### config.mk
export PLATFORM = ihp-sg13g2
export DESIGN_NAME = wb_ram_loader
export DESIGN_NICKNAME = d
export VERILOG_FILES = /design/src/rtl/wb_ram_loader.sv
export SDC_FILE = /design/constraint.sdc
export NUM_CORES = 1
export LEC_CHECK = 0
export BUFFER_PORTS_ARGS = -buffer_cell sg13g2_buf_4
export CAP_MARGIN = 20
export CORE_MARGIN = 20
export CORE_UTILIZATION = 50
export DETAILED_ROUTE_END_ITERATION = 6
export HOLD_SLACK_MARGIN = 0.06
export PLACE_DENSITY_LB_ADDON = 0.08
export SYNTH_ARGS = -nofsm -noshare
export SYNTH_HDL_FRONTEND = slang
export SYNTH_SLANG_ARGS = --single-unit
### constraint.sdc
create_clock -name i_wb_clk -period 1.8 [get_ports i_wb_clk]
set_input_delay 0.27 -clock i_wb_clk [delete_from_list [all_inputs] [get_ports i_wb_clk]]
set_output_delay 0.27 -clock i_wb_clk [all_outputs]
set_load 0.02 [all_outputs]
### src/rtl/wb_ram_loader.sv
// Boot loader in front of the Wishbone RAM: writes a byte-stream image into the RAM,
// verifies its checksum, then hands the RAM port to the CPU and releases CPU reset.
module wb_ram_loader #(
  parameter int depth = 256,
  parameter int aw    = $clog2(depth)
) (
  input  logic          i_wb_clk,
  input  logic          i_wb_rst,
  input  logic [7:0]    i_rx_data,
  input  logic          i_rx_valid,
  output logic          o_rx_ready,
  input  logic [aw-3:0] i_cpu_adr,
  input  logic [31:0]   i_cpu_dat,
  input  logic [3:0]    i_cpu_sel,
  input  logic          i_cpu_we,
  input  logic          i_cpu_cyc,
  output logic [31:0]   o_cpu_rdt,
  output logic          o_cpu_ack,
  output logic [aw-3:0] o_wb_adr,
  output logic [31:0]   o_wb_dat,
  output logic [3:0]    o_wb_sel,
  output logic          o_wb_we,
  output logic          o_wb_cyc,
  input  logic [31:0]   i_wb_rdt,
  input  logic          i_wb_ack,
  output logic          o_cpu_rst,
  output logic          o_err
);

  typedef enum logic [2:0] {HDR0, HDR1, DATA, WRITE, CSUM, DONE, ERR} state_t;

  state_t        r_state;
  state_t        w_next;
  logic [15:0]   r_cnt;
  logic [aw-3:0] r_adr;
  logic [1:0]    r_idx;
  logic [31:0]   r_word;
  logic [7:0]    r_sum;
  logic          r_cyc;
  logic          r_cpu_rst;
  logic          w_acc;
  logic          w_ack_wr;
  logic          w_done;

  assign o_rx_ready = (r_state == HDR0) || (r_state == HDR1) ||
                      (r_state == DATA) || (r_state == CSUM);
  assign w_acc      = i_rx_valid & o_rx_ready;
  // r_cyc is only ever high while in WRITE, so this is the single accepted ack per word
  assign w_ack_wr   = r_cyc & i_wb_ack;
  assign w_done     = (r_state == DONE);

  always_comb begin
    w_next = r_state;
    case (r_state)
      HDR0:    if (w_acc) w_next = HDR1;
      HDR1:    if (w_acc) w_next = ({i_rx_data, r_cnt[7:0]} == 16'd0) ? CSUM : DATA;
      DATA:    if (w_acc && (r_idx == 2'd3)) w_next = WRITE;
      WRITE:   if (w_ack_wr) w_next = (r_cnt == 16'd1) ? CSUM : DATA;
      CSUM:    if (w_acc) w_next = (i_rx_data == r_sum) ? DONE : ERR;
      DONE:    w_next = DONE;
      ERR:     w_next = ERR;
      default: w_next = HDR0;
    endcase
  end

  always_ff @(posedge i_wb_clk) begin
    if (i_wb_rst) begin
      r_state   <= HDR0;
      r_cnt     <= 16'd0;
      r_adr     <= '0;
      r_idx     <= 2'd0;
      r_sum     <= 8'd0;
      r_cyc     <= 1'b0;
      r_cpu_rst <= 1'b1;
    end else begin
      r_state   <= w_next;
      r_cyc     <= (r_state == WRITE) && !w_ack_wr;
      r_cpu_rst <= !w_done;
      case (r_state)
        HDR0: if (w_acc) r_cnt[7:0] <= i_rx_data;
        HDR1: if (w_acc) begin
          r_cnt[15:8] <= i_rx_data;
          r_adr       <= '0;
          r_idx       <= 2'd0;
        end
        DATA: if (w_acc) begin
          r_sum <= r_sum + i_rx_data;
          r_idx <= r_idx + 2'd1;
        end
        WRITE: if (w_ack_wr) begin
          r_adr <= r_adr + 1'b1;
          r_cnt <= r_cnt - 16'd1;
        end
        default: ;
      endcase
    end
  end

  // Word assembly is pure datapath and needs no reset
  always_ff @(posedge i_wb_clk) begin
    if ((r_state == DATA) && w_acc) r_word[{r_idx, 3'b000} +: 8] <= i_rx_data;
  end

  // RAM port belongs to the CPU only once the image is verified
  assign o_wb_adr  = w_done ? i_cpu_adr : r_adr;
  assign o_wb_dat  = w_done ? i_cpu_dat : r_word;
  assign o_wb_sel  = w_done ? i_cpu_sel : 4'hF;
  assign o_wb_we   = w_done ? i_cpu_we  : (r_state == WRITE);
  assign o_wb_cyc  = w_done ? i_cpu_cyc : r_cyc;
  assign o_cpu_ack = w_done & i_wb_ack;
  assign o_cpu_rdt = i_wb_rdt;
  assign o_cpu_rst = r_cpu_rst;
  assign o_err     = (r_state == ERR);

endmodule

==> impl_results.md, run 1 <==
* Crit end category: output pin
* Post-route ant nets at 0
* Root buffer cell: buf_4
* CP required at 1.53 ns
* # clock sinks at 69
* Largest net degree at the start of global routing at 17
* Failing checks: fanout limit
* Via count at 3845
* Relative slew slack at 0.881
* Number of global-route vias before repair at about 3900
* WP data arrival at 1.39 ns
* Layout Nets at 747
* Initial Util at 0.523
* Largest fanout on the critical path at 8
* Final WL at 16.6 mm
* Endpoints failing setup at 0
* Run status: finished with violations
* Final period utilization at 0.923
* WL Metal2 at roughly 8.6 mm
* H-tree Lvls at 4
* Setup_tns at 0 ns
* First-pass GRT wire length at between 20 and 30 mm
* DR iter-0 viols at 194
* Post-synthesis cell type count at 31
* Die height at between 150 and 200 um
* CTS tree: built
* Tmin final at 1.66 ns
* PortBufs at 103
* Clock transition at path regs at 0.03 ns
* Drt pass-1 iters at 4
* Syn. warnings at 1
* Total CTS buffers at 17
* DRC errors left at 0
* GR Overflow Total at 0
* Routed length on Metal3 at between 7 and 8 mm
* Antenna violations before repair at 0
* Power per Cell Area at 410 nW/um2
* Die width at 166 um
* Register area share after synthesis at 0.425
* Cts hold-fix bufs at 0
* Setup crit start kind: flip-flop
* Detailed Place HPWL at ~14 mm
* Pre-CTS setup slack at between 0.15 and 0.2 ns
* Yosys reg bits at 69
* FMAX at 0.602 GHz
* Overall Global Routing Usage at 0.0826
* Fillers at 752
* Synthesis-to-layout area growth at 27.5%
* Skew final at 0.00783 ns
* Final instance area at between 10000 and 15000 um2
* Worst Hold Class: primary input to flip-flop
* Crit-path max cell delay at ~0.21 ns
* IO Pins at 168
* WL/cell at ~25 um
* Slew @ Worst Pin at 0.297 ns
* Max-fanout violation count at 1
* Maxcap violations at 0
* # diodes at 0
* Final hold vios at 0
* Setup Crit Path Kind: flip-flop to output pin
* Static Leak at roughly 390 nW
* Core area at 15200 um2
* # Taps at 0
* Clk Latency, worst-skew pair at 0.34 ns
* Crit path cell chain: buf_1 -> nor2_1 -> buf_4 -> buf_1 -> buf_1 -> nand2b_1 -> buf_4
* Setup WS post-layout at about 0.14 ns
* DIE AREA at 27600 um2
* Share of layout cells above drive strength 1 at 0.192
* Leading cell type in the layout, fill and taps excluded: buf_4
* Row count at 32
* WL Metal4 at 389 um
* Fin Hold WS at approximately 0.087 ns
* Most frequent cells in the layout: buf_4 (105), tiehi (69), mux2_1 (68), dfrbpq_1 (68), buf_1 (45)
* Post-Synthesis Cell Area at 7950 um2
* Syn Area/Cell at 16.1 um2
* Placer congestion estimate at ~0.59
* Final Max Slew Viols at 0
* Final core occ at 0.666
* Maximum VDD drop at 6.19 mV
* Mapped Cells at 495
* Top sig layer: Metal4
* Longest Clk Path Bufs at 2
* RSZ-0062 raised after global routing: false
* CP most frequent cell: buf_1
* CP max stage cell: dfrbpq_1
* DR vias/cell at approximately 5.8
* Area after DPL at 9670 um2
* Commonest register cell after synthesis: dfrbpq_1
==> stage by stage <==
step | power [mW] | std cells
2_1_floorplan | 2.78 | 563
3_3_place_gp | 3.03 | 640
3_5_place_dp | 3.05 | 640
4_1_cts | 4.18 | 668
5_1_grt | 4.33 | 668
6_report | 4.16 | 668
==> per-layer routing <==
layer	vias to the layer above	track usage
Metal3	94	0.133
Metal5	-	0
Metal1	2008	-
Metal2	1743	0.202
Metal4	0	0.00373
==> Yosys cell counts (all sizes together) (9+ instances only) <==
| master | number | share of area |
|---|---|---|
| nand2b | 15 | 0.017 |
| buf | 75 | 0.079 |
| inv | 11 | 0.0075 |
| xnor2 | 11 | 0.020 |
| nor4 | 9 | 0.012 |
| o21ai | 36 | 0.041 |
| a22oi | 14 | 0.019 |
| mux2 | 68 | 0.16 |
| dfrbpq | 69 | 0.43 |
| nor3 | 17 | 0.020 |
| nand2 | 33 | 0.031 |
| a221oi | 9 | 0.016 |
| a21oi | 16 | 0.019 |
| nor2 | 42 | 0.038 |
| nor2b | 11 | 0.013 |
| xor2 | 10 | 0.018 |
==> area by class of cell <==
type / count / area (um2) / share of cell area
Tie cell: 69 / 501 / 0.0494
Timing Repair Buffer: 152 / 1860 / 0.184
Multi-Input combinational cell: 339 / 3880 / 0.382
Inverter: 11 / 59.9 / 0.00591
Sequential cell: 69 / 3380 / 0.334
Clock inverter: 11 / 59.9 / 0.00591
Clock buffer: 17 / 392 / 0.0387
==> report_power, final <==
| part | switching, mW | total, mW | internal [mW] |
|---|---|---|---|
| Combinational | 0.334 | 0.687 | 0.353 |
| Clock | 0.441 | 1.13 | 0.688 |
| Sequential | 0.0714 | 2.34 | 2.27 |
| Total | 0.846 | 4.16 | 3.31 |
==> state kept, by name, summed over array words and instances, names as in the netlist <==
signal,count
r_state,3
r_sum,8
r_cnt,16
r_idx,2
r_word,32
r_adr,6
r_cyc,1
o_cpu_rst,1
==> critical path, delay by kind of cell, from the launching register on <==
kind	cells	cell delay [ns]
buf+inv	5	0.65
flops	1	0.21
simple gates	2	0.19
==> logic make-up (layout without fill, tap and decap cells) <==
kind of cell,after synthesis,count (layout),synth area share
AO/OA/AOI/OAI,82,82,0.107
multiplexers,68,68,0.155
flip-flops,69,69,0.425
other,1,69,0.000913
AND/OR/NAND/NOR,168,168,0.187
XOR/XNOR,21,21,0.0383
buffers and inverters,86,191,0.0863
==> path summary, 6_finish.rpt <==
check,endpoint,startpoint,slack [ns],cells after the start
min reg2reg,r_word[20],r_word[20],0.29,2
max reg2reg,r_sum[7],r_sum[1],0.25,7
max,o_wb_sel[2],r_state[1],0.14,7
min,r_cnt[15],i_wb_rst,0.09,2
==> timing repair <==
item / 4_1_cts / 5_1_grt
resized for setup: 0 / 4
setup buffers: 0 / 0
endpoints found under the setup margin: 0 / 31
Power figures use the tool's default switching activity.
==> inputs of run 2 (changes only) <==
Settings changed: PLACE_DENSITY set to 0.79, PLACE_DENSITY_LB_ADDON 0.08 to unset.
==> impl_results.md, run 2 (synthesized netlist as in run 1, its figures left out) <==
* Initial Util at 0.523 (unchanged)
* DRC errors left at 0 (unchanged)
* IO Pins at 168 (unchanged)
* CP required at 1.53 ns (about the same)
* Worst r2r src: r_sum[1] (unchanged)
* Internal at 3.31 mW (about the same)
* PortBufs at 103 (unchanged)
* DR iter-0 viols at 228 (was 194)
* Worst hold start: i_rx_data[1] (was i_wb_rst)
* Max-fanout violation count at 1 (unchanged)
* Core area at 15200 um2 (unchanged)
* Die height at 166 um (unchanged)
* Final WL at 17.1 mm (was 16.6 mm)
* P_sw at 0.845 mW (was 0.846 mW)
* Area after DPL at 9650 um2 (was 9670 um2)
* Largest net degree at the start of global routing at 17 (unchanged)
* Failing checks: fanout limit (unchanged)
* Clock power frac at 0.269 (was 0.272)
* # Taps at 0 (unchanged)
* Drt pass-1 iters at 4 (unchanged)
* Maximum VDD drop at 5.29 mV (was 6.19 mV)
* Clock transition at path regs at 0.03 ns (about the same)
* Tmin final at 1.67 ns (was 1.66 ns)
* RSZ-0062 raised after global routing: false (unchanged)
* DR vias/cell at 5.83 (was 5.76)
* FMAX at 0.597 GHz (was 0.602 GHz)
* Crit path cell chain: nand2_1 -> nor2_2 -> buf_1 -> buf_2 -> mux2_1 -> buf_4 (was buf_1 -> nor2_1 -> buf_4 -> buf_1 -> buf_1 -> nand2b_1 -> buf_4)
* Worst Hold Class: primary input to flip-flop (unchanged)
* Leading cell type in the layout, fill and taps excluded: buf_4 (unchanged)
* Skew final at 0.00584 ns (was 0.00783 ns)
* Run status: finished with violations (unchanged)
* Sequential share of power at 0.563 (about the same)
* Layout Nets at 745 (was 747)
* Endpoints failing setup at 0 (unchanged)
* Antenna violations before repair at 0 (unchanged)
* Crit end category: output pin (unchanged)
* Final Max Slew Viols at 0 (unchanged)
* Hold Path Depth at 2 (unchanged)
* WL/cell at 25.7 um (was 24.9 um)
* Total CTS buffers at 17 (unchanged)
* Clk Latency, worst-skew pair at 0.33 ns (was 0.34 ns)
* Flip-flop count of the largest register after layout at 32 (unchanged)
* Sw Ratio at 0.203 (was 0.204)
* Largest Register: r_word (unchanged)
* H-tree Lvls at 4 (unchanged)
* Setup bufs post-CTS at 0 (unchanged)
* Setup crit start kind: flip-flop (unchanged)
* Reg-to-Reg End: r_sum[7] (unchanged)
* Reg2Reg Depth at 7 (unchanged)
* Post-route ant nets at 0 (unchanged)
* DIE AREA at 27600 um2 (unchanged)
* WP data arrival at 1.40 ns (was 1.39 ns)
* Row count at 32 (unchanged)
* Fin Hold WS at 0.165 ns (was 0.0869 ns)
* Most frequent cells in the layout: buf_4 (105), dfrbpq_1 (69), tiehi (69) (was buf_4 (105), tiehi (69), mux2_1 (68), dfrbpq_1 (68), buf_1 (45))
* First-pass GRT wire length at 27.0 mm (was 26.2 mm)
* Tot Pwr at 4.15 mW (was 4.16 mW)
* Largest fanout on the critical path at 8 (unchanged)
* # clock sinks at 69 (unchanged)
* Slew @ Worst Pin at 0.314 ns (was 0.297 ns)
* Overall Global Routing Usage at 0.0843 (was 0.0826)
* Final instance area at 10100 um2 (about the same)
* Setup Crit Path Kind: flip-flop to output pin (unchanged)
* Endpoint, Worst Hold: r_word[1] (was r_cnt[15])
* GR Overflow Total at 0 (unchanged)
* Reg2reg setup slack at 0.19 ns (was 0.25 ns)
* Crit-path max cell delay at 0.25 ns (was 0.21 ns)
* Static Leak at 390 nW (was 386 nW)
* Share of layout cells above drive strength 1 at 0.192 (about the same)
* Crit path launch: r_state[0] (was r_state[1])
* Final core occ at 0.666 (about the same)
* Longest Clk Path Bufs at 2 (unchanged)
* CTS tree: built (unchanged)
* # diodes at 0 (unchanged)
* Number of global-route vias before repair at 3966 (was 3929)
* Placer congestion estimate at 0.587 (was 0.586)
* Root buffer cell: buf_4 (unchanged)
* Regs by FF count: r_word (32), r_cnt (16), r_sum (8) (unchanged)
* Final period utilization at 0.930 (was 0.923)
* Detailed Place HPWL at 14.0 mm (was 13.7 mm)
* Relative slew slack at 0.875 (was 0.881)
* Via count at 3886 (was 3845)
* Setup_tns at 0 ns (unchanged)
* Synthesis-to-layout area growth at 27.4% (was 27.5%)
* Die width at 166 um (unchanged)
* CP max stage cell: dfrbpq_1 (unchanged)
* Maxcap violations at 0 (unchanged)
* Power per Cell Area at 410 nW/um2 (about the same)
* Gate power share at 0.168 (was 0.165)
* Final hold vios at 0 (unchanged)
run 2: metal layers:
metal / track usage / vias to the layer above / wire length, um
Metal1: - / 2010 / -
Metal2: 0.216 / 1749 / 9220
Metal3: 0.126 / 127 / 7200
Metal4: 0.00698 / 0 / 691
Metal5: 0 / - / 0
run 2: worst max-delay path, delay by kind of cell (launching register included):
family	cells	cell delay [ns]
buffers and inverters	3	0.43
DFF	1	0.25
and+or+nand+nor	2	0.22
muxes	1	0.18
run 2: cell type report:
type	instances	area (um2)
fill	724	5080
multi-input combinational	339	3880
sequential	69	3380
clock inverter	11	59.9
tie	69	501
clock buffer	17	392
timing repair buffer	150	1860
inverter	11	59.9
run 2: power groups by stage:
stage                     clock network [mW]  registers [mW]  logic (mW)
after floorplan                            0            2.32       0.461
after global placement                     0            2.36       0.670
after detailed placement                   0            2.36       0.691
after CTS                               1.14            2.34       0.696
after global routing                    1.20            2.35       0.753
final                                   1.12            2.34       0.696
run 2: metrics by stage:
stage	cells	worst slack (ns)
5_1_grt	666	0.00707
3_5_place_dp	637	0.142
3_3_place_gp	637	0.229
6_report	666	0.126
4_1_cts	665	0.0481
2_1_floorplan	563	0.366
run 2: what timing repair did:
action,4_1_cts,5_1_grt
hold buffers,0,1
hold endpoints to repair,0,1
gates cloned,0,0
gates resized for setup,4,2
setup endpoints to repair,25,34
run 2: worst max path at each step:
| stage | endpoint | slack [ns] |
|---|---|---|
| floorplan | o_wb_dat[18] | 0.37 |
| finish | o_wb_dat[30] | 0.13 |
| CTS | o_wb_dat[20] | 0.05 |
| global route | o_wb_adr[5] | 0.007 |
| global placement | r_sum[7] | 0.23 |
| detailed placement | r_sum[7] | 0.14 |
==> inputs of run 3 (changes only) <==
--- a/config.mk
+++ b/config.mk
@@ -6,4 +6,5 @@
 export NUM_CORES = 1
 export LEC_CHECK = 0
+export ABC_AREA = 0
 export BUFFER_PORTS_ARGS = -buffer_cell sg13g2_buf_4
 export CAP_MARGIN = 20
==> constraint.sdc (replaced) <==
create_clock -name i_wb_clk -period 1.8 [get_ports i_wb_clk]
set_input_delay 0.09 -clock i_wb_clk [delete_from_list [all_inputs] [get_ports i_wb_clk]]
set_output_delay 0.09 -clock i_wb_clk [all_outputs]
set_load 0.02 [all_outputs]
==> impl_results.md, run 3 (synthesized netlist as in run 1, its figures left out) <==
* Max-fanout violation count at 1 (unchanged)
* Synthesis-to-layout area growth at 28.6% (was 27.4%)
* Tmin final at 1.64 ns (was 1.67 ns)
* Largest fanout on the critical path at 8 (unchanged)
* Via count at 3887 (was 3886)
* Setup crit start kind: flip-flop (unchanged)
* Final WL at 17.1 mm (about the same)
* Setup_tns at 0 ns (unchanged)
* Crit end category: output pin (unchanged)
* Post-route ant nets at 0 (unchanged)
* Final Max Slew Viols at 0 (unchanged)
* H-tree Lvls at 4 (unchanged)
* Worst r2r src: r_sum[0] (was r_sum[1])
* DR iter-0 viols at 227 (was 228)
* Static Leak at 387 nW (was 390 nW)
* # diodes at 0 (unchanged)
* Share of layout cells above drive strength 1 at 0.188 (was 0.192)
* Worst Hold Class: primary input to flip-flop (unchanged)
* Slew @ Worst Pin at 0.321 ns (was 0.314 ns)
* Gate power share at 0.168 (about the same)
* Area after DPL at 9640 um2 (was 9650 um2)
* GR Overflow Total at 0 (unchanged)
* Final period utilization at 0.912 (was 0.930)
* Antenna violations before repair at 0 (unchanged)
* Hold Path Depth at 3 (was 2)
* CP required at 1.71 ns (was 1.53 ns)
* Longest Clk Path Bufs at 2 (unchanged)
* WL Metal2 at 8.87 mm (was 9.22 mm)
* Sequential share of power at 0.561 (was 0.563)
* RSZ-0062 raised after global routing: false (unchanged)
* Number of global-route vias before repair at 3880 (was 3966)
* Total CTS buffers at 17 (unchanged)
* Tot Pwr at 4.16 mW (was 4.15 mW)
* Setup bufs post-CTS at 0 (unchanged)
* WL/cell at 25.6 um (was 25.7 um)
* Skew final at 0.00487 ns (was 0.00584 ns)
* DRC errors left at 0 (unchanged)
* DIE AREA at 27600 um2 (unchanged)
* Relative slew slack at 0.872 (was 0.875)
* Clk Latency, worst-skew pair at 0.33 ns (about the same)
* P_sw at 0.843 mW (was 0.845 mW)
* Maxcap violations at 0 (unchanged)
* Drt pass-1 iters at 4 (unchanged)
* # Taps at 0 (unchanged)
* Routed length on Metal3 at 7.26 mm (was 7.20 mm)
* CP max stage cell: dfrbpq_1 (unchanged)
* Placer congestion estimate at 0.590 (was 0.587)
* Most frequent cells in the layout: buf_4 (104), dfrbpq_1 (69), tiehi (69) (was buf_4 (105), dfrbpq_1 (69), tiehi (69))
* Clock power frac at 0.271 (was 0.269)
* Die width at 166 um (unchanged)
* Core area at 15200 um2 (unchanged)
* Endpoint, Worst Hold: r_word[20] (was r_word[1])
* CP most frequent cell: buf_1
* DR vias/cell at 5.80 (was 5.83)
* Final instance area at 10200 um2 (was 10100 um2)
* Row count at 32 (unchanged)
* Leading cell type in the layout, fill and taps excluded: buf_4 (unchanged)
* FMAX at 0.609 GHz (was 0.597 GHz)
* Reg2Reg Depth at 7 (unchanged)
* Run status: finished with violations (unchanged)
* PortBufs at 103 (unchanged)
* Reg2reg setup slack at 0.27 ns (was 0.19 ns)
* WL Metal4 at 871 um (was 691 um)
* Clock transition at path regs at 0.03 ns (about the same)
* Endpoints failing setup at 0 (unchanged)
* Maximum VDD drop at 4.90 mV (was 5.29 mV)
* Sw Ratio at 0.203 (about the same)
* Setup Crit Path Kind: flip-flop to output pin (unchanged)
* CTS tree: built (unchanged)
* IO Pins at 168 (unchanged)
* Internal at 3.32 mW (was 3.31 mW)
* # clock sinks at 69 (unchanged)
* Detailed Place HPWL at 13.8 mm (was 14.0 mm)
* WP data arrival at 1.55 ns (was 1.40 ns)
* Layout Nets at 749 (was 745)
* Flip-flop count of the largest register after layout at 32 (unchanged)
* Crit path cell chain: buf_1 -> nand2_1 -> nor2_1 -> buf_8 -> buf_1 -> mux2_1 -> buf_4 (was nand2_1 -> nor2_2 -> buf_1 -> buf_2 -> mux2_1 -> buf_4)
* Overall Global Routing Usage at 0.0834 (was 0.0843)
* Crit-path max cell delay at 0.22 ns (was 0.25 ns)
* Largest Register: r_word (unchanged)
* Worst hold start: i_rx_data[4] (was i_rx_data[1])
* Reg-to-Reg End: r_sum[7] (unchanged)
* Largest net degree at the start of global routing at 17 (unchanged)
* Die height at 166 um (unchanged)
* Failing checks: fanout limit (unchanged)
* First-pass GRT wire length at 26.3 mm (was 27.0 mm)
* Power per Cell Area at 407 nW/um2 (was 410 nW/um2)
* Final hold vios at 0 (unchanged)
* Regs by FF count: r_word (32), r_cnt (16), r_sum (8) (unchanged)
* Root buffer cell: buf_4 (unchanged)
* Initial Util at 0.523 (unchanged)
## run 3: cell types whose count changed in the layout (fill, tap and decap cells not counted), sizes merged
cell         change
dlygate4sd3      +7
buf              -3
## run 3: cell type report
cell class	count	area, um2
multi-input cells	339	3880
repair buffers	154	1960
inverters	11	59.9
fillers	717	4990
flip-flops and latches	69	3380
clock buffers	17	392
clock inverters	11	59.9
tie cells	69	501
## run 3: per-stage QoR
step	setup slack, ns	hold WS (ns)	utilization	std cells
after floorplan	0.454	0.231	-	563
after global placement	0.380	0.180	0.634	634
after detailed placement	0.302	0.180	0.634	634
after CTS	0.0566	0.0799	0.672	670
after global routing	0.00978	0.0827	0.672	670
final	0.159	0.0905	0.672	670
## run 3: timing repair
action | CTS | global route
hold buffers | 8 | 0
gates resized for setup | 0 | 2
endpoints found under the setup margin | 0 | 19
endpoints found under the hold margin | 13 | 0
## run 3: metal layers
metal	track usage	part of all wire
Metal2	0.219	0.52
Metal3	0.124	0.42
Metal4	0.00195	0.051
Metal5	0	0.0073
## run 3: worst max path at each step
| stage | from | to | slack [ns] | depth (start not counted) |
|---|---|---|---|---|
| after floorplan | r_sum[1] | r_sum[7] | 0.45 | 7 |
| after global placement | r_sum[1] | r_sum[7] | 0.38 | 7 |
| after detailed placement | r_sum[1] | r_sum[7] | 0.30 | 7 |
| after CTS | r_state[0] | o_wb_sel[0] | 0.06 | 8 |
| after global routing | r_state[0] | o_wb_sel[0] | 0.01 | 8 |
| final | r_state[0] | o_wb_dat[22] | 0.16 | 7 |
## run 3: worst max-delay path, delay by kind of cell (launching register included)
kind | cells | cell delay [ns]
mux | 1 | 0.20
buf+inv | 4 | 0.55
simple gates | 2 | 0.25
flops | 1 | 0.22
## run 3: power by group through the flow
stage	logic (mW)	clock network, mW	registers, mW
after floorplan	0.461	0	2.32
after global placement	0.668	0	2.35
after detailed placement	0.683	0	2.36
after CTS	0.697	1.15	2.34
after global routing	0.757	1.21	2.35
final	0.698	1.13	2.33
